The PDK used here is ASAP7 with modified .lib files: the timing, capacitance and power values were changed, while the .lef, .gds and wire RC files are unchanged. All results below are for the modified .lib, and differ from what the original PDK gives.

File: config.mk
export PLATFORM = asap7
export DESIGN_NAME = risc_mc_sequencer
export DESIGN_NICKNAME = d
export VERILOG_FILES = /design/src/rtl/risc_pkg.sv /design/src/rtl/risc_op_classify.sv /design/src/rtl/risc_mc_sequencer.sv
export SDC_FILE = /design/constraint.sdc
export NUM_CORES = 1
export LEC_CHECK = 0
export BC_NLDM_LIB_FILES = /design/modified/asap7sc7p5t_AO_RVT_FF_nldm_211120.lib /design/modified/asap7sc7p5t_INVBUF_RVT_FF_nldm_220122.lib /design/modified/asap7sc7p5t_OA_RVT_FF_nldm_211120.lib /design/modified/asap7sc7p5t_SIMPLE_RVT_FF_nldm_211120.lib /design/modified/asap7sc7p5t_SEQ_RVT_FF_nldm_220123.lib
export BUFFER_PORTS_ARGS = -buffer_cell BUFx2_ASAP7_75t_R
export CAP_MARGIN = 20
export CELL_PAD_IN_SITES_DETAIL_PLACEMENT = 1
export CELL_PAD_IN_SITES_GLOBAL_PLACEMENT = 1
export CORE_MARGIN = 3
export CORE_UTILIZATION = 45
export CORNER = BC
export CTS_CLUSTER_DIAMETER = 5
export DETAILED_ROUTE_END_ITERATION = 8
export GPL_ROUTABILITY_DRIVEN = 0
export PLACE_DENSITY_LB_ADDON = 0.1
export SLEW_MARGIN = 40
export SYNTH_ARGS = -nofsm -noshare
export SYNTH_HDL_FRONTEND = slang
export SYNTH_SLANG_ARGS = --single-unit
export TNS_END_PERCENT = 1
File: constraint.sdc
# times in ps, capacitances in fF
create_clock -name clk -period 890 [get_ports clk]
set_input_delay 178 -clock clk [delete_from_list [all_inputs] [get_ports clk]]
set_output_delay 178 -clock clk [all_outputs]
set_load 3 [all_outputs]
File: src/rtl/risc_pkg.sv
// Shared types for the multicycle sequencer: FSM states, opcode map,
// opcode classes and the bundle of datapath control strobes.
package risc_pkg;

  typedef enum logic [2:0] {
    FETCH,
    DECODE,
    EXEC,
    MEM,
    WB,
    HALT,
    ERROR
  } state_t;

  localparam logic [4:0] OP_ALU_LAST = 5'h0B;
  localparam logic [4:0] OP_ADDI     = 5'h0C;
  localparam logic [4:0] OP_LOAD     = 5'h0D;
  localparam logic [4:0] OP_STORE    = 5'h0E;
  localparam logic [4:0] OP_BEQ      = 5'h0F;
  localparam logic [4:0] OP_JMP      = 5'h10;
  localparam logic [4:0] OP_NOP      = 5'h11;
  localparam logic [4:0] OP_HALT     = 5'h1F;

  typedef enum logic [3:0] {
    CLS_ALU,
    CLS_ALUI,
    CLS_LOAD,
    CLS_STORE,
    CLS_BEQ,
    CLS_JMP,
    CLS_NOP,
    CLS_HALT,
    CLS_ILLEGAL
  } op_class_t;

  typedef struct packed {
    logic imem_req;
    logic IR_enable;
    logic PC_enable;
    logic reg_enable;
    logic mem_enable;
    logic reg_write;
    logic mem_write;
    logic load;
    logic ALU_src;
    logic branch;
    logic jump;
    logic immediate_signal;
    logic halted;
    logic bus_error;
  } ctrl_t;

endpackage

File: src/rtl/risc_op_classify.sv
// Combinational opcode-to-class map shared by the decode branch and the
// execute-phase output decode.
module risc_op_classify
  import risc_pkg::*;
(
  input  logic [4:0] opcode,
  output op_class_t  op_class
);

  always_comb begin
    op_class = CLS_ILLEGAL;
    if (opcode <= OP_ALU_LAST) begin
      op_class = CLS_ALU;
    end else begin
      case (opcode)
        OP_ADDI:  op_class = CLS_ALUI;
        OP_LOAD:  op_class = CLS_LOAD;
        OP_STORE: op_class = CLS_STORE;
        OP_BEQ:   op_class = CLS_BEQ;
        OP_JMP:   op_class = CLS_JMP;
        OP_NOP:   op_class = CLS_NOP;
        OP_HALT:  op_class = CLS_HALT;
        default:  op_class = CLS_ILLEGAL;
      endcase
    end
  end

endmodule

File: src/rtl/risc_mc_sequencer.sv
// Multicycle control FSM with memory ready handshakes, wait-state timeout,
// halt/error states. Optional perf counters: define RISC_SEQ_PERF_EN.
module risc_mc_sequencer
  import risc_pkg::*;
#(
  parameter int TIMEOUT      = 16,
  parameter bit ILLEGAL_HALT = 1'b0,
  parameter int PERF_W       = 16
) (
  input  logic clk,
  input  logic rst,
  input  logic [4:0] opcode,
  input  logic compare,
  input  logic imem_ready,
  input  logic dmem_ready,
  output logic imem_req,
  output logic IR_enable,
  output logic PC_enable,
  output logic reg_enable,
  output logic mem_enable,
  output logic reg_write,
  output logic mem_write,
  output logic load,
  output logic ALU_src,
  output logic branch,
  output logic jump,
  output logic immediate_signal,
  output logic halted,
  output logic bus_error,
  output logic illegal_op
`ifdef RISC_SEQ_PERF_EN
  ,
  output logic [PERF_W-1:0] instr_retired,
  output logic [PERF_W-1:0] stall_cycles
`endif
);

  localparam int WAIT_W = (TIMEOUT > 1) ? $clog2(TIMEOUT) : 1;

  state_t      state_reg, state_next;
  logic [4:0]  op_q;
  logic        illegal_q;
  logic [WAIT_W-1:0] wait_cnt_reg, wait_cnt_next;
  logic        wait_last;
  op_class_t   dec_cls, q_cls;
  ctrl_t       ctrl_d, ctrl;

  // The branch decision itself is taken in the datapath PC mux.
  logic unused_compare;
  assign unused_compare = compare;

  risc_op_classify u_dec_cls (.opcode(opcode), .op_class(dec_cls));
  risc_op_classify u_q_cls   (.opcode(op_q),   .op_class(q_cls));

  assign wait_last = (wait_cnt_reg == WAIT_W'(TIMEOUT - 1));

  always_ff @(posedge clk or negedge rst) begin
    if (!rst) begin
      state_reg    <= FETCH;
      op_q         <= '0;
      illegal_q    <= 1'b0;
      wait_cnt_reg <= '0;
    end else begin
      state_reg    <= state_next;
      wait_cnt_reg <= wait_cnt_next;
      illegal_q    <= (state_reg == DECODE) && (dec_cls == CLS_ILLEGAL);
      if (state_reg == DECODE) op_q <= opcode;
    end
  end

  always_comb begin
    state_next = state_reg;
    ctrl_d     = '0;
    case (state_reg)
      FETCH: begin
        ctrl_d.imem_req  = 1'b1;
        ctrl_d.IR_enable = 1'b1;
        if (imem_ready)     state_next = DECODE;
        else if (wait_last) state_next = ERROR;
      end
      DECODE: begin
        case (dec_cls)
          CLS_HALT:    state_next = HALT;
          CLS_ILLEGAL: state_next = ILLEGAL_HALT ? HALT : EXEC;
          default:     state_next = EXEC;
        endcase
      end
      EXEC: begin
        ctrl_d.ALU_src          = (q_cls == CLS_ALUI) || (q_cls == CLS_LOAD) || (q_cls == CLS_STORE);
        ctrl_d.immediate_signal = ctrl_d.ALU_src;
        case (q_cls)
          CLS_ALU, CLS_ALUI:   state_next = WB;
          CLS_LOAD, CLS_STORE: state_next = MEM;
          CLS_BEQ: begin
            ctrl_d.branch    = 1'b1;
            ctrl_d.PC_enable = 1'b1;
            state_next       = FETCH;
          end
          CLS_JMP: begin
            ctrl_d.jump      = 1'b1;
            ctrl_d.PC_enable = 1'b1;
            state_next       = FETCH;
          end
          default: begin
            ctrl_d.PC_enable = 1'b1;
            state_next       = FETCH;
          end
        endcase
      end
      MEM: begin
        ctrl_d.mem_enable = 1'b1;
        ctrl_d.load       = (q_cls == CLS_LOAD);
        ctrl_d.mem_write  = (q_cls == CLS_STORE);
        if (dmem_ready) begin
          // A STORE retires in its ready cycle, so only this strobe sees dmem_ready.
          ctrl_d.PC_enable = (q_cls == CLS_STORE);
          state_next       = (q_cls == CLS_LOAD) ? WB : FETCH;
        end else if (wait_last) begin
          state_next = ERROR;
        end
      end
      WB: begin
        ctrl_d.reg_enable = 1'b1;
        ctrl_d.reg_write  = 1'b1;
        ctrl_d.PC_enable  = 1'b1;
        ctrl_d.load       = (q_cls == CLS_LOAD);
        state_next        = FETCH;
      end
      HALT:    ctrl_d.halted    = 1'b1;
      ERROR:   ctrl_d.bus_error = 1'b1;
      default: state_next = FETCH;
    endcase
  end

  always_comb begin
    wait_cnt_next = '0;
    if (((state_reg == FETCH) || (state_reg == MEM)) && (state_next == state_reg))
      wait_cnt_next = wait_cnt_reg + 1'b1;
  end

  // Outputs forced low while reset is held so no strobe survives an abort.
  assign ctrl = rst ? ctrl_d : '0;

  assign imem_req         = ctrl.imem_req;
  assign IR_enable        = ctrl.IR_enable;
  assign PC_enable        = ctrl.PC_enable;
  assign reg_enable       = ctrl.reg_enable;
  assign mem_enable       = ctrl.mem_enable;
  assign reg_write        = ctrl.reg_write;
  assign mem_write        = ctrl.mem_write;
  assign load             = ctrl.load;
  assign ALU_src          = ctrl.ALU_src;
  assign branch           = ctrl.branch;
  assign jump             = ctrl.jump;
  assign immediate_signal = ctrl.immediate_signal;
  assign halted           = ctrl.halted;
  assign bus_error        = ctrl.bus_error;
  assign illegal_op       = rst & illegal_q;

`ifdef RISC_SEQ_PERF_EN
  logic [PERF_W-1:0] instr_retired_reg, stall_cycles_reg;
  logic              stall_now;

  assign stall_now = ((state_reg == FETCH) && !imem_ready) ||
                     ((state_reg == MEM) && !dmem_ready);

  always_ff @(posedge clk or negedge rst) begin
    if (!rst) begin
      instr_retired_reg <= '0;
      stall_cycles_reg  <= '0;
    end else begin
      if (ctrl_d.PC_enable && (instr_retired_reg != '1))
        instr_retired_reg <= instr_retired_reg + 1'b1;
      if (stall_now && (stall_cycles_reg != '1))
        stall_cycles_reg <= stall_cycles_reg + 1'b1;
    end
  end

  assign instr_retired = instr_retired_reg;
  assign stall_cycles  = stall_cycles_reg;
`else
  logic [PERF_W-1:0] unused_perf;
  assign unused_perf = '0;
`endif

endmodule

File: asap7_excerpts/config.mk
# From asap7/config.mk (excerpt)
# A value set with ?= is a default, which the design's own settings replace.
export DONT_USE_CELLS          = *x1p*_ASAP7* *xp*_ASAP7*
export DONT_USE_CELLS          += SDF* ICG*
export IO_PLACER_H             ?= M4
export IO_PLACER_V             ?= M5
export MIN_ROUTING_LAYER       ?= M2
export MIN_CLK_ROUTING_LAYER   ?= M4
export MAX_ROUTING_LAYER       ?= M7
File: asap7_excerpts/tech.lef
# From asap7/lef/asap7_tech_1x_201209.lef (excerpt)
LAYER M2
  TYPE ROUTING ;
  DIRECTION HORIZONTAL ;
  WIDTH 0.018 ;
  PITCH 0.045 0.036 ;
END M2
LAYER M3
  TYPE ROUTING ;
  DIRECTION VERTICAL ;
  PITCH 0.036 ;
  WIDTH 0.018 ;
END M3
LAYER M4
  TYPE ROUTING ;
  DIRECTION HORIZONTAL ;
  PITCH 0.048 ;
  WIDTH 0.024 ;
END M4
LAYER M5
  TYPE ROUTING ;
  DIRECTION VERTICAL ;
  PITCH 0.048 ;
  WIDTH 0.024 ;
END M5
LAYER M6
  TYPE ROUTING ;
  DIRECTION HORIZONTAL ;
  PITCH 0.064 ;
  WIDTH 0.032 ;
END M6
LAYER M7
  TYPE ROUTING ;
  DIRECTION VERTICAL ;
  PITCH 0.064 ;
  WIDTH 0.032 ;
  TYPE ROUTING ;
  DIRECTION VERTICAL ;
END M7
# From asap7/lef/asap7sc7p5t_28_R_1x_220121a.lef (excerpt)
SITE asap7sc7p5t
  CLASS CORE ;
  SIZE 0.054 BY 0.270 ;
END asap7sc7p5t
File: asap7_excerpts/setRC.tcl
# From asap7/setRC.tcl (excerpt)
# kohm/um and fF/um, for estimates until the routed wires are extracted.
set_layer_rc -layer M2 -resistance 4.62311E-02 -capacitance 1.84542E-01
set_layer_rc -layer M3 -resistance 3.63251E-02 -capacitance 1.53955E-01
set_layer_rc -layer M4 -resistance 2.03083E-02 -capacitance 1.89434E-01
set_layer_rc -layer M5 -resistance 1.93005E-02 -capacitance 1.71593E-01
set_layer_rc -layer M6 -resistance 1.18619E-02 -capacitance 1.76146E-01
set_layer_rc -layer M7 -resistance 1.25311E-02 -capacitance 1.47030E-01
set_wire_rc -signal -resistance 3.23151E-02 -capacitance 1.73323E-01
set_wire_rc -clock -resistance 5.13971E-02 -capacitance 1.44549E-01
File: asap7_excerpts/modified/cells.lib
/* modified .lib: these are not the original PDK's values */
/* Excerpt of the modified library that the flow read. It holds, for a selection of cell families,
   the type with the most total area after synthesis of run 1. It also covers part of the worst
   setup path after layout of run 1. Some of that path's arcs have their delay table, with only the
   index points near the path's slews and loads. Of an arc's conditions, only those that set its
   delay on the path are kept. Further tables are examples, with their first few index points only.
   Units and nominal conditions, the same in each file, are given once. Everything else is left out.
   */
/* /design/modified/asap7sc7p5t_AO_RVT_FF_nldm_211120.lib (modified) */
library (asap7sc7p5t_AO_RVT_FF_nldm_211120) {
  delay_model : table_lookup;
  capacitive_load_unit (1,ff);
  leakage_power_unit : "1pW";
  time_unit : "1ps";
  voltage_unit : "1V";
  input_threshold_pct_fall : 50;
  input_threshold_pct_rise : 50;
  nom_voltage : 0.77;
  output_threshold_pct_fall : 50;
  output_threshold_pct_rise : 50;
  slew_lower_threshold_pct_fall : 10;
  slew_lower_threshold_pct_rise : 10;
  slew_upper_threshold_pct_fall : 90;
  slew_upper_threshold_pct_rise : 90;
  lu_table_template (delay_template_7x7_x1) {
    variable_1 : input_net_transition;
    variable_2 : total_output_net_capacitance;
  }
  power_lut_template (power_template_7x7_x1) {
    variable_1 : input_transition_time;
    variable_2 : total_output_net_capacitance;
  }
  cell (AO21x1_ASAP7_75t_R) {
    area : 0.08748;
    leakage_power () {
      value : 59.871;
    }
    pin (Y) {
      direction : output;
      function : "(A1 * A2) + (B)";
      max_capacitance : 46.08;
      internal_power () {
        related_pin : "B";
        when : "(!A1 * !A2)";
        rise_power (power_template_7x7_x1) {
          index_1 ("5, 10, 20");
          index_2 ("0.72, 1.44, 2.88");
          values ( \
            "0.198055, 0.207373, 0.215453", \
            "0.188545, 0.196212, 0.204576", \
            "0.182977, 0.189927, 0.19876" \
          );
        }
      }
    }
    pin (A1) {
      direction : input;
      capacitance : 0.471206;
      rise_capacitance : 0.471206;
      fall_capacitance : 0.464814;
    }
    pin (A2) {
      direction : input;
      capacitance : 0.481971;
      rise_capacitance : 0.481971;
      fall_capacitance : 0.481841;
    }
    pin (B) {
      direction : input;
      capacitance : 0.482192;
      rise_capacitance : 0.476382;
      fall_capacitance : 0.482192;
    }
  }
  cell (AO32x1_ASAP7_75t_R) {
    area : 0.11664;
    pin (Y) {
      direction : output;
      function : "(A1 * A2 * A3) + (B1 * B2)";
      max_capacitance : 46.08;
      timing () {
        related_pin : "A2";
        timing_sense : positive_unate;
        timing_type : combinational;
        when : "(A1 * A3 * !B1 * !B2)";
        cell_rise (delay_template_7x7_x1) {
          index_1 ("5, 10, 20");
          index_2 ("0.72, 1.44, 2.88");
          values ( \
            "29.1024, 33.4684, 41.0256", \
            "30.8509, 35.2192, 42.7723", \
            "34.2853, 38.6631, 46.227" \
          );
        }
      }
    }
    pin (A1) {
      direction : input;
      capacitance : 0.422509;
      rise_capacitance : 0.418785;
      fall_capacitance : 0.422509;
    }
    pin (A2) {
      direction : input;
      capacitance : 0.357;
      rise_capacitance : 0.357;
      fall_capacitance : 0.354455;
    }
    pin (A3) {
      direction : input;
      capacitance : 0.39326;
      rise_capacitance : 0.39326;
      fall_capacitance : 0.390512;
    }
    pin (B1) {
      direction : input;
      capacitance : 0.369291;
      rise_capacitance : 0.368721;
      fall_capacitance : 0.369291;
    }
    pin (B2) {
      direction : input;
      capacitance : 0.336748;
      rise_capacitance : 0.336748;
      fall_capacitance : 0.332846;
    }
  }
}
/* /design/modified/asap7sc7p5t_INVBUF_RVT_FF_nldm_220122.lib (modified) */
library (asap7sc7p5t_INVBUF_RVT_FF_nldm_211120) {
  lu_table_template (delay_template_7x7_x1) {
    variable_1 : input_net_transition;
    variable_2 : total_output_net_capacitance;
  }
  cell (BUFx2_ASAP7_75t_R) {
    area : 0.0729;
    pin (Y) {
      direction : output;
      function : "A";
      max_capacitance : 92.16;
      timing () {
        related_pin : "A";
        timing_sense : positive_unate;
        timing_type : combinational;
        cell_rise (delay_template_7x7_x1) {
          index_1 ("10, 20");
          index_2 ("2.88, 5.76");
          values ( \
            "30.1942, 37.6218", \
            "35.1144, 42.5231" \
          );
        }
      }
    }
    pin (A) {
      direction : input;
      capacitance : 0.502027;
      rise_capacitance : 0.502027;
      fall_capacitance : 0.501734;
    }
  }
  cell (BUFx6f_ASAP7_75t_R) {
    area : 0.1458;
    leakage_power () {
      value : 96.5441;
    }
    pin (Y) {
      direction : output;
      function : "A";
      max_capacitance : 184.32;
    }
    pin (A) {
      direction : input;
      capacitance : 1.15985;
      rise_capacitance : 1.15985;
      fall_capacitance : 1.15677;
    }
  }
  cell (INVx1_ASAP7_75t_R) {
    area : 0.04374;
    leakage_power () {
      value : 24.7883;
    }
    pin (Y) {
      direction : output;
      function : "!A";
      max_capacitance : 46.08;
      timing () {
        related_pin : "A";
        timing_sense : negative_unate;
        timing_type : combinational;
        cell_rise (delay_template_7x7_x1) {
          index_1 ("80, 160");
          index_2 ("2.88, 5.76");
          values ( \
            "30.8813, 44.0875", \
            "41.7928, 59.8126" \
          );
        }
      }
    }
    pin (A) {
      direction : input;
      capacitance : 0.717902;
      rise_capacitance : 0.717862;
      fall_capacitance : 0.717902;
    }
  }
}
/* /design/modified/asap7sc7p5t_OA_RVT_FF_nldm_211120.lib (modified) */
library (asap7sc7p5t_OA_RVT_FF_nldm_211120) {
  lu_table_template (delay_template_7x7_x1) {
    variable_1 : input_net_transition;
    variable_2 : total_output_net_capacitance;
  }
  cell (OA21x2_ASAP7_75t_R) {
    area : 0.10206;
    leakage_power () {
      value : 53.2769;
    }
    pin (Y) {
      direction : output;
      function : "(A1 * B) + (A2 * B)";
      max_capacitance : 92.16;
      timing () {
        related_pin : "A1";
        timing_sense : positive_unate;
        timing_type : combinational;
        cell_rise (delay_template_7x7_x1) {
          index_1 ("5, 10");
          index_2 ("1.44, 2.88");
          values ( \
            "15.4645, 17.9666", \
            "16.9095, 19.4122" \
          );
        }
      }
    }
    pin (A1) {
      direction : input;
      capacitance : 0.630724;
      rise_capacitance : 0.622322;
      fall_capacitance : 0.630724;
    }
    pin (A2) {
      direction : input;
      capacitance : 0.66146;
      rise_capacitance : 0.66146;
      fall_capacitance : 0.661389;
    }
    pin (B) {
      direction : input;
      capacitance : 0.649047;
      rise_capacitance : 0.649047;
      fall_capacitance : 0.641837;
    }
  }
}
/* /design/modified/asap7sc7p5t_SIMPLE_RVT_FF_nldm_211120.lib (modified) */
library (asap7sc7p5t_SIMPLE_RVT_FF_nldm_250407) {
  lu_table_template (delay_template_7x7) {
    variable_1 : input_net_transition;
    variable_2 : total_output_net_capacitance;
  }
  power_lut_template (power_template_7x7) {
    variable_1 : input_transition_time;
    variable_2 : total_output_net_capacitance;
  }
  cell (AND3x1_ASAP7_75t_R) {
    area : 0.08748;
    cell_leakage_power : 30.9515;
    leakage_power () {
      value : 30.9515;
    }
    pin (Y) {
      direction : output;
      function : "(A * B * C)";
      max_capacitance : 46.08;
      internal_power () {
        related_pin : "C";
        rise_power (power_template_7x7) {
          index_1 ("5, 10");
          index_2 ("0.72, 1.44");
          values ( \
            "0.459899, 0.472388", \
            "0.446338, 0.458692" \
          );
        }
      }
    }
    pin (A) {
      direction : input;
      capacitance : 0.718654;
      rise_capacitance : 0.717664;
      fall_capacitance : 0.718654;
    }
    pin (B) {
      direction : input;
      capacitance : 0.673692;
      rise_capacitance : 0.673692;
      fall_capacitance : 0.661404;
    }
    pin (C) {
      direction : input;
      capacitance : 0.709959;
      rise_capacitance : 0.709959;
      fall_capacitance : 0.696826;
    }
  }
  cell (AND4x2_ASAP7_75t_R) {
    area : 0.11664;
    pin (Y) {
      direction : output;
      function : "(A * B * C * D)";
      max_capacitance : 92.16;
      timing () {
        related_pin : "A";
        timing_sense : positive_unate;
        timing_type : combinational;
        cell_rise (delay_template_7x7) {
          index_1 ("40, 80");
          index_2 ("1.44, 2.88, 5.76");
          values ( \
            "49.7244, 54.7947, 62.9921", \
            "60.192, 65.1985, 73.3961" \
          );
        }
      }
    }
    pin (A) {
      direction : input;
      capacitance : 0.722533;
      rise_capacitance : 0.721345;
      fall_capacitance : 0.722533;
    }
    pin (B) {
      direction : input;
      capacitance : 0.675006;
      rise_capacitance : 0.675006;
      fall_capacitance : 0.662988;
    }
    pin (C) {
      direction : input;
      capacitance : 0.672504;
      rise_capacitance : 0.672504;
      fall_capacitance : 0.660096;
    }
    pin (D) {
      direction : input;
      capacitance : 0.692008;
      rise_capacitance : 0.692008;
      fall_capacitance : 0.678558;
    }
  }
  cell (NAND2x1_ASAP7_75t_R) {
    area : 0.08748;
    cell_leakage_power : 35.0509;
    leakage_power () {
      value : 35.0509;
    }
    pin (Y) {
      direction : output;
      function : "(!A) + (!B)";
      max_capacitance : 46.08;
      timing () {
        related_pin : "A";
        timing_sense : negative_unate;
        timing_type : combinational;
        cell_rise (delay_template_7x7) {
          index_1 ("5, 10");
          index_2 ("0.72, 1.44, 2.88");
          values ( \
            "7.67739, 9.65963, 13.5128", \
            "9.30004, 11.2941, 15.1735" \
          );
        }
      }
    }
    pin (A) {
      direction : input;
      capacitance : 0.960292;
      rise_capacitance : 0.960292;
      fall_capacitance : 0.930326;
    }
    pin (B) {
      direction : input;
      capacitance : 0.961689;
      rise_capacitance : 0.960257;
      fall_capacitance : 0.961689;
    }
  }
  cell (NOR2x1_ASAP7_75t_R) {
    area : 0.08748;
    cell_leakage_power : 25.6888;
    leakage_power () {
      value : 25.6888;
    }
    pin (Y) {
      direction : output;
      function : "(!A * !B)";
      max_capacitance : 46.08;
      timing () {
        related_pin : "A";
        timing_sense : negative_unate;
        timing_type : combinational;
        cell_rise (delay_template_7x7) {
          index_1 ("5, 10, 20");
          index_2 ("0.72, 1.44");
          values ( \
            "11.395, 14.5675", \
            "13.4417, 16.7155", \
            "16.0786, 19.9819" \
          );
        }
      }
    }
    pin (A) {
      direction : input;
      capacitance : 0.926024;
      rise_capacitance : 0.894838;
      fall_capacitance : 0.926024;
    }
    pin (B) {
      direction : input;
      capacitance : 0.938561;
      rise_capacitance : 0.938561;
      fall_capacitance : 0.936895;
    }
  }
  cell (OR3x1_ASAP7_75t_R) {
    area : 0.08748;
    cell_leakage_power : 45.8682;
    leakage_power () {
      value : 45.8682;
    }
    pin (Y) {
      direction : output;
      function : "(A) + (B) + (C)";
      max_capacitance : 46.08;
      timing () {
        related_pin : "A";
        timing_sense : positive_unate;
        timing_type : combinational;
        cell_rise (delay_template_7x7) {
          index_1 ("5, 10");
          index_2 ("0.72, 1.44");
          values ( \
            "13.5803, 16.4099", \
            "15.4934, 18.3265" \
          );
        }
      }
    }
    pin (A) {
      direction : input;
      capacitance : 0.522956;
      rise_capacitance : 0.522956;
      fall_capacitance : 0.521974;
    }
    pin (B) {
      direction : input;
      capacitance : 0.49055;
      rise_capacitance : 0.481168;
      fall_capacitance : 0.49055;
    }
    pin (C) {
      direction : input;
      capacitance : 0.517014;
      rise_capacitance : 0.50653;
      fall_capacitance : 0.517014;
    }
  }
  cell (TIEHIx1_ASAP7_75t_R) {
    area : 0.04374;
    cell_leakage_power : 0.415126;
    leakage_power () {
      value : 0.415126;
    }
    pin (H) {
      direction : output;
      function : "1";
    }
  }
  cell (XOR2x2_ASAP7_75t_R) {
    area : 0.16038;
    cell_leakage_power : 56.7792;
    leakage_power () {
      value : 56.7792;
    }
    pin (Y) {
      direction : output;
      function : "(A * !B) + (!A * B)";
      max_capacitance : 92.16;
      timing () {
        related_pin : "A";
        timing_sense : non_unate;
        timing_type : combinational;
        cell_rise (delay_template_7x7) {
          index_1 ("5, 10, 20");
          index_2 ("1.44, 2.88, 5.76");
          values ( \
            "35.6758, 39.6685, 46.4653", \
            "37.9419, 41.9411, 48.7365", \
            "41.8831, 45.8856, 52.6853" \
          );
        }
      }
    }
    pin (A) {
      direction : input;
      capacitance : 1.07549;
      rise_capacitance : 0.992217;
      fall_capacitance : 1.07549;
    }
    pin (B) {
      direction : input;
      capacitance : 1.16828;
      rise_capacitance : 1.16828;
      fall_capacitance : 1.16122;
    }
  }
}
/* /design/modified/asap7sc7p5t_SEQ_RVT_FF_nldm_220123.lib (modified) */
library (asap7sc7p5t_SEQ_RVT_FF_nldm_220123) {
  lu_table_template (delay_template_7x7) {
    variable_1 : input_net_transition;
    variable_2 : total_output_net_capacitance;
  }
  power_lut_template (passive_power_template_7x1) {
    variable_1 : input_transition_time;
  }
  cell (DFFASRHQNx1_ASAP7_75t_R) {
    area : 0.37908;
    leakage_power () {
      value : 99.1489;
    }
    pin (QN) {
      direction : output;
      function : "IQN";
      max_capacitance : 46.08;
      timing () {
        related_pin : "CLK";
        timing_sense : non_unate;
        timing_type : rising_edge;
        cell_fall (delay_template_7x7) {
          index_1 ("20, 40");
          index_2 ("5.76, 11.52");
          values ( \
            "95.3461, 119.732", \
            "101.854, 126.255" \
          );
        }
      }
    }
    pin (CLK) {
      direction : input;
      capacitance : 0.4629;
      rise_capacitance : 0.4629;
      fall_capacitance : 0.462721;
      internal_power () {
        when : "(!D * !RESETN * !SETN * !QN)";
        rise_power (passive_power_template_7x1) {
          index_1 ("5, 10, 20");
          values ( \
            "0.4014, 0.395592, 0.389966" \
          );
        }
      }
    }
    pin (D) {
      direction : input;
      capacitance : 0.573555;
      rise_capacitance : 0.573555;
      fall_capacitance : 0.57087;
    }
    pin (RESETN) {
      direction : input;
      capacitance : 0.738676;
      rise_capacitance : 0.738676;
      fall_capacitance : 0.736279;
    }
    pin (SETN) {
      direction : input;
      capacitance : 1.0713;
      rise_capacitance : 1.06914;
      fall_capacitance : 1.0713;
    }
    ff (IQN,IQNN) {
      clear : "!SETN";
      clocked_on : "CLK";
      next_state : "!D";
      preset : "!RESETN";
    }
  }
}
The following results are with the modified .lib, not the original.
Word-level counts from Yosys, hierarchy flattened. Cells that the tools add are included.

Register bits after elaboration: 13. Bits of input ports: 10. Word-level logic and storage cells: 75.

Add/sub/neg operators: 1. Order comparisons: 2. Equal/unequal tests: 29. Muxes and demuxes: 26. Bitwise gates (word level): 1. Reductions and logical operators: 12.

Operators with widths (count): $pmux W4 S7 (2); $eq A5 B4 Y1 const B (8); $eq A5 B5 Y1 const B (6); $mux W4 (4); $mux W3 (5); $pmux W3 S5 (1); $mux W14 (1); $eq A4 B3 Y1 const B (3); $le A5 B4 Y1 const B (2); $mux W1 (10); $eq A3 B3 Y1 const B (3); $eq A4 B2 Y1 const B (2); $eq A4 B4 Y1 const B (2); $reduce_or A2 Y1 (4); $eq A3 B2 Y1 const B (2); $pmux W3 S2 (1); $add A4 B1 Y4 const B (1); $eq A4 B1 Y1 const B (1); $logic_not A4 Y1 (1); $reduce_or A4 Y1 (1); $eq A3 B1 Y1 const B (1); $eq A3 B3 Y1 (1); $logic_not A3 Y1 (1); $logic_or A1 B1 Y1 (3); 4 further kinds (5).

Depth between registers and ports, before layout. Gate-level depths: netlist of run 1.

Depth in word-level cells: 10. Depth in mapped cells: 6. Mapped depth without buffers: 5.

Hierarchy. Synthesis of run 1 repeated with hierarchy kept, for this count alone.

Cell total of the unflattened synthesis: 149. Area total of the unflattened synthesis: 17.642 µm².

Modules (own cells, without submodules): risc_mc_sequencer (instances 1, cells an instance 113, area an instance 13.968 µm²); risc_op_classify (instances 2, cells an instance 18, area an instance 1.837 µm²).

Worst setup path before layout of run 1. No wires, ideal clock.

Path type: input to output. From: input rst. To: output immediate_signal. Data arrival time: 308.2 ps. Required time: 712.0 ps. Setup slack: 403.8 ps. Stages: 4. Cell sequence: BUFx2 AND3x1 OA211x2 BUFx2.

Cells in the longest elaborated chain, start to end: 1.

Ends and longest elaborated chain: start, declared (RTL line risc_mc_sequencer.sv:11) `input logic rst,`; $mux W14 (RTL line risc_mc_sequencer.sv:142) `assign ctrl = rst ? ctrl_d : '0;`; end, declared (RTL line risc_mc_sequencer.sv:27) `output logic immediate_signal,`.

No other way between the ends.

Final worst setup path of run 1.
From: register state_reg[0]. To: output PC_enable.

Cells in the longest elaborated chain, start to end: 3.

Ends and longest elaborated chain: start, declared (RTL line risc_mc_sequencer.sv:40) `state_t state_reg, state_next;`; start signal, assigned (RTL line risc_mc_sequencer.sv:64) `state_reg <= state_next;`; $eq A3 B3 Y1 / $eq A3 B2 Y1 (equally long branches) (RTL line risc_mc_sequencer.sv:74) `case (state_reg)`; $pmux W1 S3 * (RTL line risc_mc_sequencer.sv:74); $mux W14 * (RTL line risc_mc_sequencer.sv:142); end, declared (RTL line risc_mc_sequencer.sv:18) `output logic PC_enable,`.

Mark *: on every way between the ends. The rest lies on a longest branch, timed or not.

The excerpt's cells in the synthesized netlist of run 1.
Instances and area: DFFASRHQNx1 (count 13, area 4.928 µm²); AND3x1 (count 13, area 1.137 µm²); AND4x2 (count 6, area 0.700 µm²); AO21x1 (count 7, area 0.612 µm²); NOR2x1 (count 6, area 0.525 µm²); BUFx6f (count 3, area 0.437 µm²); INVx1 (count 10, area 0.437 µm²); OA21x2 (count 4, area 0.408 µm²); NAND2x1 (count 4, area 0.350 µm²); XOR2x2 (count 2, area 0.321 µm²); BUFx2 (count 4, area 0.292 µm²); OR3x1 (count 3, area 0.262 µm²); AO32x1 (count 2, area 0.233 µm²); TIEHIx1 (count 1, area 0.044 µm²); types not in the excerpt (16) (count 30, area 3.149 µm²); all cells (count 108, area 13.836 µm²).

Cell delays on the worst setup path of the routed design of run 1. Loads are pin plus wire capacitance. Wire resistance can move a delay away from a plain table lookup.

Path type: register to output. Clock arrival at the launching flip-flop: 56.6 ps.

Arc by arc: DFFASRHQNx1 (pins CLK -> QN, edge in and out rise -> fall, input wire delay 0.0 ps, input slew 30.3 ps, fanout 14, load capacitance 11.34 fF, arc delay 121.4 ps); INVx1 (pins A -> Y, edge in and out fall -> rise, input wire delay 1.7 ps, input slew 109.1 ps, fanout 5, load capacitance 3.95 fF, arc delay 40.2 ps); AND4x2 (pins A -> Y, edge in and out rise -> rise, input wire delay 0.2 ps, input slew 52.2 ps, fanout 2, load capacitance 1.11 fF, arc delay 51.8 ps); AO32x1 (pins A2 -> Y, edge in and out rise -> rise, input wire delay 0.1 ps, input slew 17.6 ps, fanout 1, load capacitance 0.70 fF, arc delay 33.3 ps); AND2x2 (pins B -> Y, edge in and out rise -> rise, input wire delay 0.1 ps, input slew 20.5 ps, fanout 1, load capacitance 0.54 fF, arc delay 26.3 ps); BUFx2 (pins A -> Y, edge in and out rise -> rise, input wire delay 0.0 ps, input slew 11.9 ps, fanout 1, load capacitance 3.42 fF, arc delay 32.3 ps).

Data arrival time: 364.6 ps. Required time: 712.0 ps. Setup slack: 347.4 ps.

The following results are with the modified .lib, not the original.
==> flow_metrics.py, run 1 <==
metrics = {
    "synth": {
        "yosysSeqAreaShare_pct": 35.62,
        "ys_types": 30,
        "synthCells": 108,
        "yosysWarnings": 1,
        "avgSynthCellArea_um2": 0.1281,
        "yosysTopAreaCellShare_pct": 35.62,
        "ys_ff_latch": 13,
        "yosys.area.top_type": "DFFASRHQNx1",
        "synth_area_leaders": "DFFASRHQNx1 36%, AND3x1 8.2%, AND2x2 6.3%, AND4x2 5.1%, AO21x1 4.4%",
        "synthesis.area_um2": 13.84,
    },
    "min_path": {
        "hold_class": "reg2reg",
    },
    "layout": {
        "seqCellArea_um2": 4.928,
        "multi_input_area_um2": 7.450,
        "final_common_cell": "BUFx2",
        "largest_reg_flops": 5,
        "final_cells": 176,
        "final_cell_mix": "27 x BUFx2, 13 x AND3x1, 13 x DFFASRHQNx1, 13 x TIEHIx1",
        "drive_above_1_share_pct": 41.30,
        "final_util_pct": 58.51,
        "synthToLayoutAreaGrowth_pct": 19.50,
        "fillers": 243,
        "n_antenna_cell": 0,
        "fin_area_um2": 16.53,
        "finalNetCount": 149,
    },
    "timing": {
        "finClkSkew_ps": 3.780,
        "finalSetupTns_ps": 0,
        "setup_viol": 0,
        "fin_crit_sh_pct": 60.96,
        "rsz0062_at_grt": "false",
        "tightest_slew_ps": 122.7,
        "timing.final.max_slew_violations": 0,
        "fin_crit_ps": 542.6,
        "hold_viol_final": 0,
        "final.setup.worst_slack_ps": 347.4,
        "max_slew_margin_pct": 61.66,
        "whs_ps": 72.62,
        "fmax_mhz": 1843,
    },
    "clocking": {
        "clock_latency_ps": 57,
        "cts_buffer_depth": 2,
        "cts_max_level": 1,
        "cts_sinks": 13,
        "cts_tree": "built",
        "root_buffer": "BUFx2",
        "cts_resized": 0,
        "cts_setup_buffers": 0,
        "clk_pin_slew_ps": 30,
        "cts_hold_buf": 0,
        "cts_buffers": 3,
    },
    "worst_setup_path": {
        "crit_end": "PC_enable",
        "startpoint": "state_reg[0]",
        "r2r_setup_slack_ps": 544,
        "startpoint_type": "flop",
        "r2r_cells": 5,
        "end_kind": "output pin",
        "cp.arrival_ps": 365,
        "timing.rr.start": "state_reg[0]",
        "reg2reg_to": "wait_cnt_reg[3]",
        "crit_path_max_fanout": 14,
        "worst-setup-path-type": "reg2out",
        "worstPathRequired_ps": 712,
    },
    "floorplan": {
        "die_width_um": 11.55,
        "core_area_um2": 28.26,
        "ios": 25,
        "die_h_um": 11.55,
        "num_rows": 19,
        "start_util_pct": 48.97,
        "dieArea_um2": 133.3,
    },
    "global_route": {
        "grt_pass1_wl_um": 513,
        "grt_max_degree": 22,
        "gr-usage-m3_pct": 5.241,
        "grtUsagem2_pct": 6.067,
        "grt_pass1_vias": 1022,
        "grt_usage_pct": 2.959,
        "overflow": 0,
        "grt-busiest-layer": "M2",
        "grtUsagem4_pct": 2.558,
    },
    "pwr": {
        "peakVddDrop_v": 0.003789,
        "p_total_uw": 154.7,
        "power_density_nw_per_um2": 9359,
        "leakagePower_nw": 4.470,
    },
    "place": {
        "place_inst": 172,
        "place_ws_ps": 357.4,
        "hpwl_um": 275.3,
        "io_buffers": 23,
        "placed_cell_area_um2": 16.24,
    },
    "route": {
        "final_antenna_net_count": 0,
        "vias_per_cell": 5.949,
        "drtIter0Drc": 25,
        "drtPass1Iterations": 2,
        "via_count": 1047,
        "wirelength_um": 323,
        "wl_per_cell_um": 1.835,
        "drc": 0,
    },
    "flow_run": {
        "maxCapViolCount": 0,
    },
    "run_status": {
        "status": "completed",
    },
}
cell families (layout without fill, tap and decap cells):
group           count (synthesis)  in the layout  synth area share (%)
other cells                     1             13                0.3161
compound gates                 19             19                 14.86
simple gates                   53             53                 36.67
flops                          13             13                 35.62
xor+xnor                        2              2                 2.318
buf+inv                        20             38                 10.22
layout make-up:
class / instances / share of cell area (%)
Multi-Input combinational cell: 74 / 45.06
Sequential cell: 13 / 29.81
Timing Repair Buffer: 23 / 10.14
Tap cell: 38 / 6.702
Tie cell: 13 / 3.439
Inverter: 11 / 3.086
Clock buffer: 4 / 1.764
power by group:
group          switching, mW  internal [mW]  total [mW]
Sequential            0.0170         0.0387      0.0557
Clock                0.00663        0.00626      0.0129
Combinational         0.0338         0.0523      0.0861
Total                 0.0574         0.0973       0.155
cells in the mapped netlist (all sizes together):
master	count
OAI21	2
OA211	1
OA21	4
AND3	14
NAND2	4
BUF	9
AND2	11
TIEHI	1
INV	11
OR3	5
NOR2	7
XOR2	2
DFFASRHQN	13
AO221	1
AO22	1
AO32	2
AO21	7
AND4	10
OR2	1
AOI211	1
OR4	1
critical path: stages (launching register included):
cell and delay, ps:
DFFASRHQNx1 121, INVx1 40, AND4x2 52, AO32x1 33, AND2x2 26, BUFx2 32
how the worst min path moves through the flow:
stage / startpoint / to / slack (ps) / cells after the start
global placement: op_q[3] / op_q[3] / 70 / 2
CTS: op_q[3] / op_q[3] / 73 / 2
detailed placement: op_q[3] / op_q[3] / 71 / 2
floorplan: op_q[3] / op_q[3] / 67 / 2
finish: op_q[3] / op_q[3] / 73 / 2
global route: op_q[3] / op_q[3] / 76 / 2
metal layers:
metal | vias to the layer above | wire length (um)
M1 | 418 | -
M2 | 569 | 126
M3 | 52 | 139
M4 | 8 | 52
M5 | 0 | 5
M6 | 0 | 0
M7 | - | 0
(Power assumes the default switching activity.)
==> inputs of run 2 (changes only) <==
- CORE_UTILIZATION: 45 -> 37
- clock period: 890 -> 451 ps (I/O delays scaled with it)
The following results are with the modified .lib, not the original.
==> run 2 against run 1 <==
  * Worst setup slack worse by 330 ps
  * Non-clock buffer count grew 3
  * Worst hold slack got worse by 22 ps
  * First-iteration DRC count stayed put
  * Clock skew is 0.62 ps lower
  * Combinational power grew 110%
==> flow_metrics.py, run 2 (synthesized netlist as in run 1, its figures left out) <==
metrics = {
    "clocking": {
        "cts_buffers": 3,
        "root_buffer": "BUFx2",
        "cts_tree": "built",
        "cts_sinks": 13,
        "cts_buffer_depth": 2,
        "cts_hold_buf": 0,
        "clk_pin_slew_ps": 29,
        "clock_latency_ps": 56,
        "cts_max_level": 1,
    },
    "timing": {
        "timing.final.max_slew_violations": 0,
        "fin_crit_sh_pct": 96.95,
        "rsz0062_at_grt": "false",
        "whs_ps": 50.28,
        "tightest_slew_ps": 95.42,
        "finalSetupTns_ps": 0,
        "hold_viol_final": 0,
        "fin_crit_ps": 437.2,
        "fmax_mhz": 2287,
        "max_slew_margin_pct": 70.18,
        "setup_viol": 0,
        "finClkSkew_ps": 3.159,
    },
    "layout": {
        "final_common_cell": "BUFx2",
        "fillers": 259,
        "synthToLayoutAreaGrowth_pct": 22.66,
        "drive_above_1_share_pct": 43.26,
        "finalNetCount": 152,
        "final_cell_mix": "27 x BUFx2, 13 x AND3x1, 13 x DFFASRHQNx1, 13 x TIEHIx1",
        "n_antenna_cell": 0,
        "final_util_pct": 49.49,
        "largest_reg_flops": 5,
        "fin_area_um2": 16.97,
        "final_cells": 183,
    },
    "pwr": {
        "clkPwrFrac_pct": 8.1,
        "leakagePower_nw": 4.586,
        "peakVddDrop_v": 0.003245,
        "power_density_nw_per_um2": 18270,
        "comb_power_share_pct": 58.2,
        "intPower_uw": 195.7,
        "netSwitchingFraction_pct": 36.87,
        "p_sw_uw": 114.3,
        "pwr-share-seq_pct": 33.7,
    },
    "route": {
        "drc": 0,
        "vias_per_cell": 5.699,
        "drtIter0Drc": 25,
        "via_count": 1043,
        "wirelength_um": 327,
        "drtPass1Iterations": 2,
        "final_antenna_net_count": 0,
        "wl_per_cell_um": 1.787,
    },
    "worst_setup_path": {
        "worstPathRequired_ps": 361,
        "startpoint_type": "flop",
        "timing.rr.start": "state_reg[1]",
        "crit_end": "PC_enable",
        "end_kind": "output pin",
        "startpoint": "state_reg[2]",
        "path_cells": "AND2x2 > AO21x1 > AO32x1 > AND2x2 > BUFx2",
        "crit_path_max_fanout": 9,
        "crit_top_cell": "AND2x2",
        "cp_slowest_cell": "DFFASRHQNx1",
        "reg2reg_to": "wait_cnt_reg[3]",
        "cp.arrival_ps": 347,
        "worst-setup-path-type": "reg2out",
        "r2r_setup_slack_ps": 125,
        "cpPeakStageDelay_ps": 109,
        "r2r_cells": 6,
    },
    "floorplan": {
        "ios": 25,
        "dieArea_um2": 146.8,
        "num_rows": 21,
        "die_h_um": 12.12,
        "start_util_pct": 40.35,
        "die_width_um": 12.12,
        "core_area_um2": 34.29,
    },
    "global_route": {
        "grt_max_degree": 15,
        "overflow": 0,
        "grt_pass1_wl_um": 516,
        "grt_pass1_vias": 1025,
        "grt_usage_pct": 2.696,
    },
    "place": {
        "io_buffers": 23,
        "hpwl_um": 273.2,
        "placed_cell_area_um2": 16.53,
        "place_inst": 178,
    },
    "run_status": {
        "status": "completed",
    },
    "min_path": {
        "min_path_cells": 2,
        "hold_class": "in2reg",
    },
    "flow_run": {
        "maxCapViolCount": 0,
    },
}
==> run 2: routing by layer <==
metal,global-route usage [%],vias up,wire length [um]
M2,5.679,576,143
M6,0,0,0
M5,0.6548,0,6
M7,0,-,0
M4,2.308,9,41
M3,4.641,34,136
M1,-,424,-
==> run 2: cell type report <==
type                    instances  area [um^2]  area share [%]
clock buffers                   4       0.2916           1.718
inverters                      11       0.5103           3.007
multi-input cells              74        7.509           44.24
flip-flops and latches         13        4.928           29.04
well taps                      42        1.225           7.217
tie cells                      13       0.5686           3.351
repair buffers                 26        1.939           11.43
==> run 2: worst max-delay path: cells and delay by family, from the launching register on <==
kind	cells	cell delay (ps)
AOI/OAI and AO/OA	2	71
buffers and inverters	1	32
DFF	1	109
and+or+nand+nor	2	79
==> run 2: worst min-delay path by stage <==
stage                          from        end  slack (ps)
after floorplan                 rst  illegal_q          64
after global placement      op_q[3]    op_q[3]          70
after detailed placement    op_q[3]    op_q[3]          71
after CTS                 opcode[3]    op_q[3]          50
after global routing      opcode[3]    op_q[3]          47
final                     opcode[3]    op_q[3]          50
==> run 2: through the flow <==
step	total power, mW	setup slack, ps
global route	0.3236	1.640
global placement	0.2818	79.82
detailed placement	0.2832	80.64
finish	0.3100	13.76
CTS	0.3082	11.26
floorplan	0.2737	120.2
==> run 2: repair_timing <==
action | in CTS | in global routing
setup buffers | 0 | 1
setup endpoints to repair | 0 | 1
resized for setup | 0 | 1
==> run 2: power groups by stage <==
stage	clock, mW	combinational [mW]	sequential, mW
4_1_cts	0.0258	0.178	0.104
3_3_place_gp	0	0.176	0.106
2_1_floorplan	0	0.182	0.0921
5_1_grt	0.0273	0.190	0.106
3_5_place_dp	0	0.177	0.106
6_report	0.0252	0.181	0.104
==> inputs of run 3 (changes only) <==
- CORE_ASPECT_RATIO: default -> 1.1
The following results are with the modified .lib, not the original.
==> run 3 against run 2 <==
  * Critical path depth grew 1
  * Final area up 1.9%
  * Core utilization increased by 0.89 points
  * Worst setup slack better by 6.5 ps
  * Critical endpoint unchanged
  * Largest cell class unchanged
  * Highest routed layer unchanged
==> flow_metrics.py, run 3 (synthesized netlist as in run 1, its figures left out) <==
metrics = {
    "route": {
        "top_layer": "M5",
        "drtIter0Drc": 6,
        "via_count": 1053,
        "final_antenna_net_count": 0,
        "drtPass1Iterations": 3,
        "wirelength_um": 335,
        "wirelength_m2_um": 137,
        "m3_length_um": 151,
        "wl_m4_um": 41,
        "wl_per_cell_um": 1.782,
        "vias_per_cell": 5.601,
        "drc": 0,
    },
    "global_route": {
        "grt_pass1_vias": 1025,
        "grt_max_degree": 14,
        "overflow": 0,
        "grt_usage_pct": 2.739,
        "grt_pass1_wl_um": 513,
    },
    "timing": {
        "finalSetupTns_ps": 0,
        "fin_crit_sh_pct": 95.51,
        "rsz0062_at_grt": "false",
        "whs_ps": 25.04,
        "fmax_mhz": 2321,
        "fin_crit_ps": 430.8,
        "final.setup.worst_slack_ps": 20.24,
        "hold_viol_final": 0,
        "max_slew_margin_pct": 79.06,
        "finClkSkew_ps": 3.207,
        "timing.final.max_slew_violations": 0,
        "tightest_slew_ps": 67.02,
        "setup_viol": 0,
    },
    "floorplan": {
        "dieArea_um2": 146.8,
        "ios": 25,
        "num_rows": 22,
        "core_area_um2": 34.32,
        "die_h_um": 12.41,
        "start_util_pct": 40.31,
        "die_width_um": 11.83,
    },
    "worst_setup_path": {
        "end_kind": "output pin",
        "r2r_setup_slack_ps": 131,
        "startpoint_type": "flop",
        "path_cells": "NOR2x2 > AO21x1 > AO21x1 > AO32x1 > AND2x2 > BUFx2",
        "cpPeakStageDelay_ps": 88,
        "worst-setup-path-type": "reg2out",
        "path_buf_inv": 1,
        "crit_top_cell": "AO21x1",
        "timing.rr.start": "state_reg[1]",
        "worstPathRequired_ps": 361,
        "critPathTopFamily": "compound AO/OA/AOI/OAI gates",
        "cp_slowest_cell": "DFFASRHQNx1",
        "crit_path_max_fanout": 5,
        "cp.arrival_ps": 341,
        "worstSetupPathDepth": 6,
        "r2r_cells": 5,
        "reg2reg_to": "wait_cnt_reg[3]",
    },
    "pwr": {
        "peakVddDrop_v": 0.008854,
        "p_sw_uw": 116.8,
        "clkPwrFrac_pct": 8.0,
        "intPower_uw": 201.1,
        "netSwitchingFraction_pct": 36.75,
        "p_total_uw": 317.9,
        "leakagePower_nw": 4.703,
        "comb_power_share_pct": 60.1,
        "pwr-share-seq_pct": 31.9,
        "power_density_nw_per_um2": 18380,
    },
    "layout": {
        "multi_input_area_um2": 7.509,
        "n_antenna_cell": 0,
        "final_cells": 188,
        "fin_area_um2": 17.29,
        "final_util_pct": 50.38,
        "final_cell_mix": "27 x BUFx2, 13 x AND3x1, 13 x DFFASRHQNx1, 13 x TIEHIx1",
        "finalNetCount": 155,
        "drive_above_1_share_pct": 44.44,
        "seqCellArea_um2": 4.928,
        "final_common_cell": "BUFx2",
        "fillers": 258,
        "synthToLayoutAreaGrowth_pct": 24.98,
        "largest_reg_flops": 5,
    },
    "place": {
        "io_buffers": 23,
        "hpwl_um": 280.1,
        "place_inst": 180,
        "placed_cell_area_um2": 16.59,
        "place_ws_ps": 77.98,
    },
    "clocking": {
        "clock_latency_ps": 56,
        "clk_pin_slew_ps": 30,
        "root_buffer": "BUFx2",
        "cts_buffers": 3,
        "cts_sinks": 13,
        "cts_tree": "built",
        "cts_hold_buf": 0,
        "cts_buffer_depth": 2,
        "cts_max_level": 1,
    },
    "run_status": {
        "status": "completed",
    },
    "flow_run": {
        "maxCapViolCount": 0,
    },
    "min_path": {
        "hold_class": "in2async",
    },
}
[run 3: worst max-delay path by stage]
stage,slack [ps],end,start
6_report,20,PC_enable,op_q[2]
5_1_grt,7,PC_enable,op_q[0]
4_1_cts,8,PC_enable,state_reg[2]
3_5_place_dp,78,PC_enable,op_q[2]
3_3_place_gp,79,PC_enable,state_reg[2]
2_1_floorplan,120,PC_enable,op_q[2]
[run 3: what timing repair did]
item	4_1_cts	5_1_grt
setup endpoints to repair	0	1
gates resized for setup	0	1
setup buffers	0	4
endpoints found under the hold margin	0	0
[run 3: power by group through the flow]
stage                     Clock [mW]  Combinational [mW]  Sequential, mW
final                         0.0254               0.191           0.101
after global routing          0.0270               0.199           0.103
after CTS                     0.0259               0.179           0.105
after detailed placement           0               0.178           0.106
after global placement             0               0.176           0.106
after floorplan                    0               0.182          0.0921
[run 3: layout make-up]
type | instances | share of cell area [%]
clock buffers | 4 | 1.686
inverters | 11 | 2.951
multi-input cells | 74 | 43.42
flip-flops and latches | 13 | 28.50
well taps | 44 | 7.420
tie cells | 13 | 3.288
repair buffers | 29 | 12.73
[run 3: metal layers]
layer,up-vias,track usage [%]
M1,430,-
M2,573,5.677
M3,41,5.230
M4,9,1.954
M5,0,0.5014
M6,0,0
M7,-,0
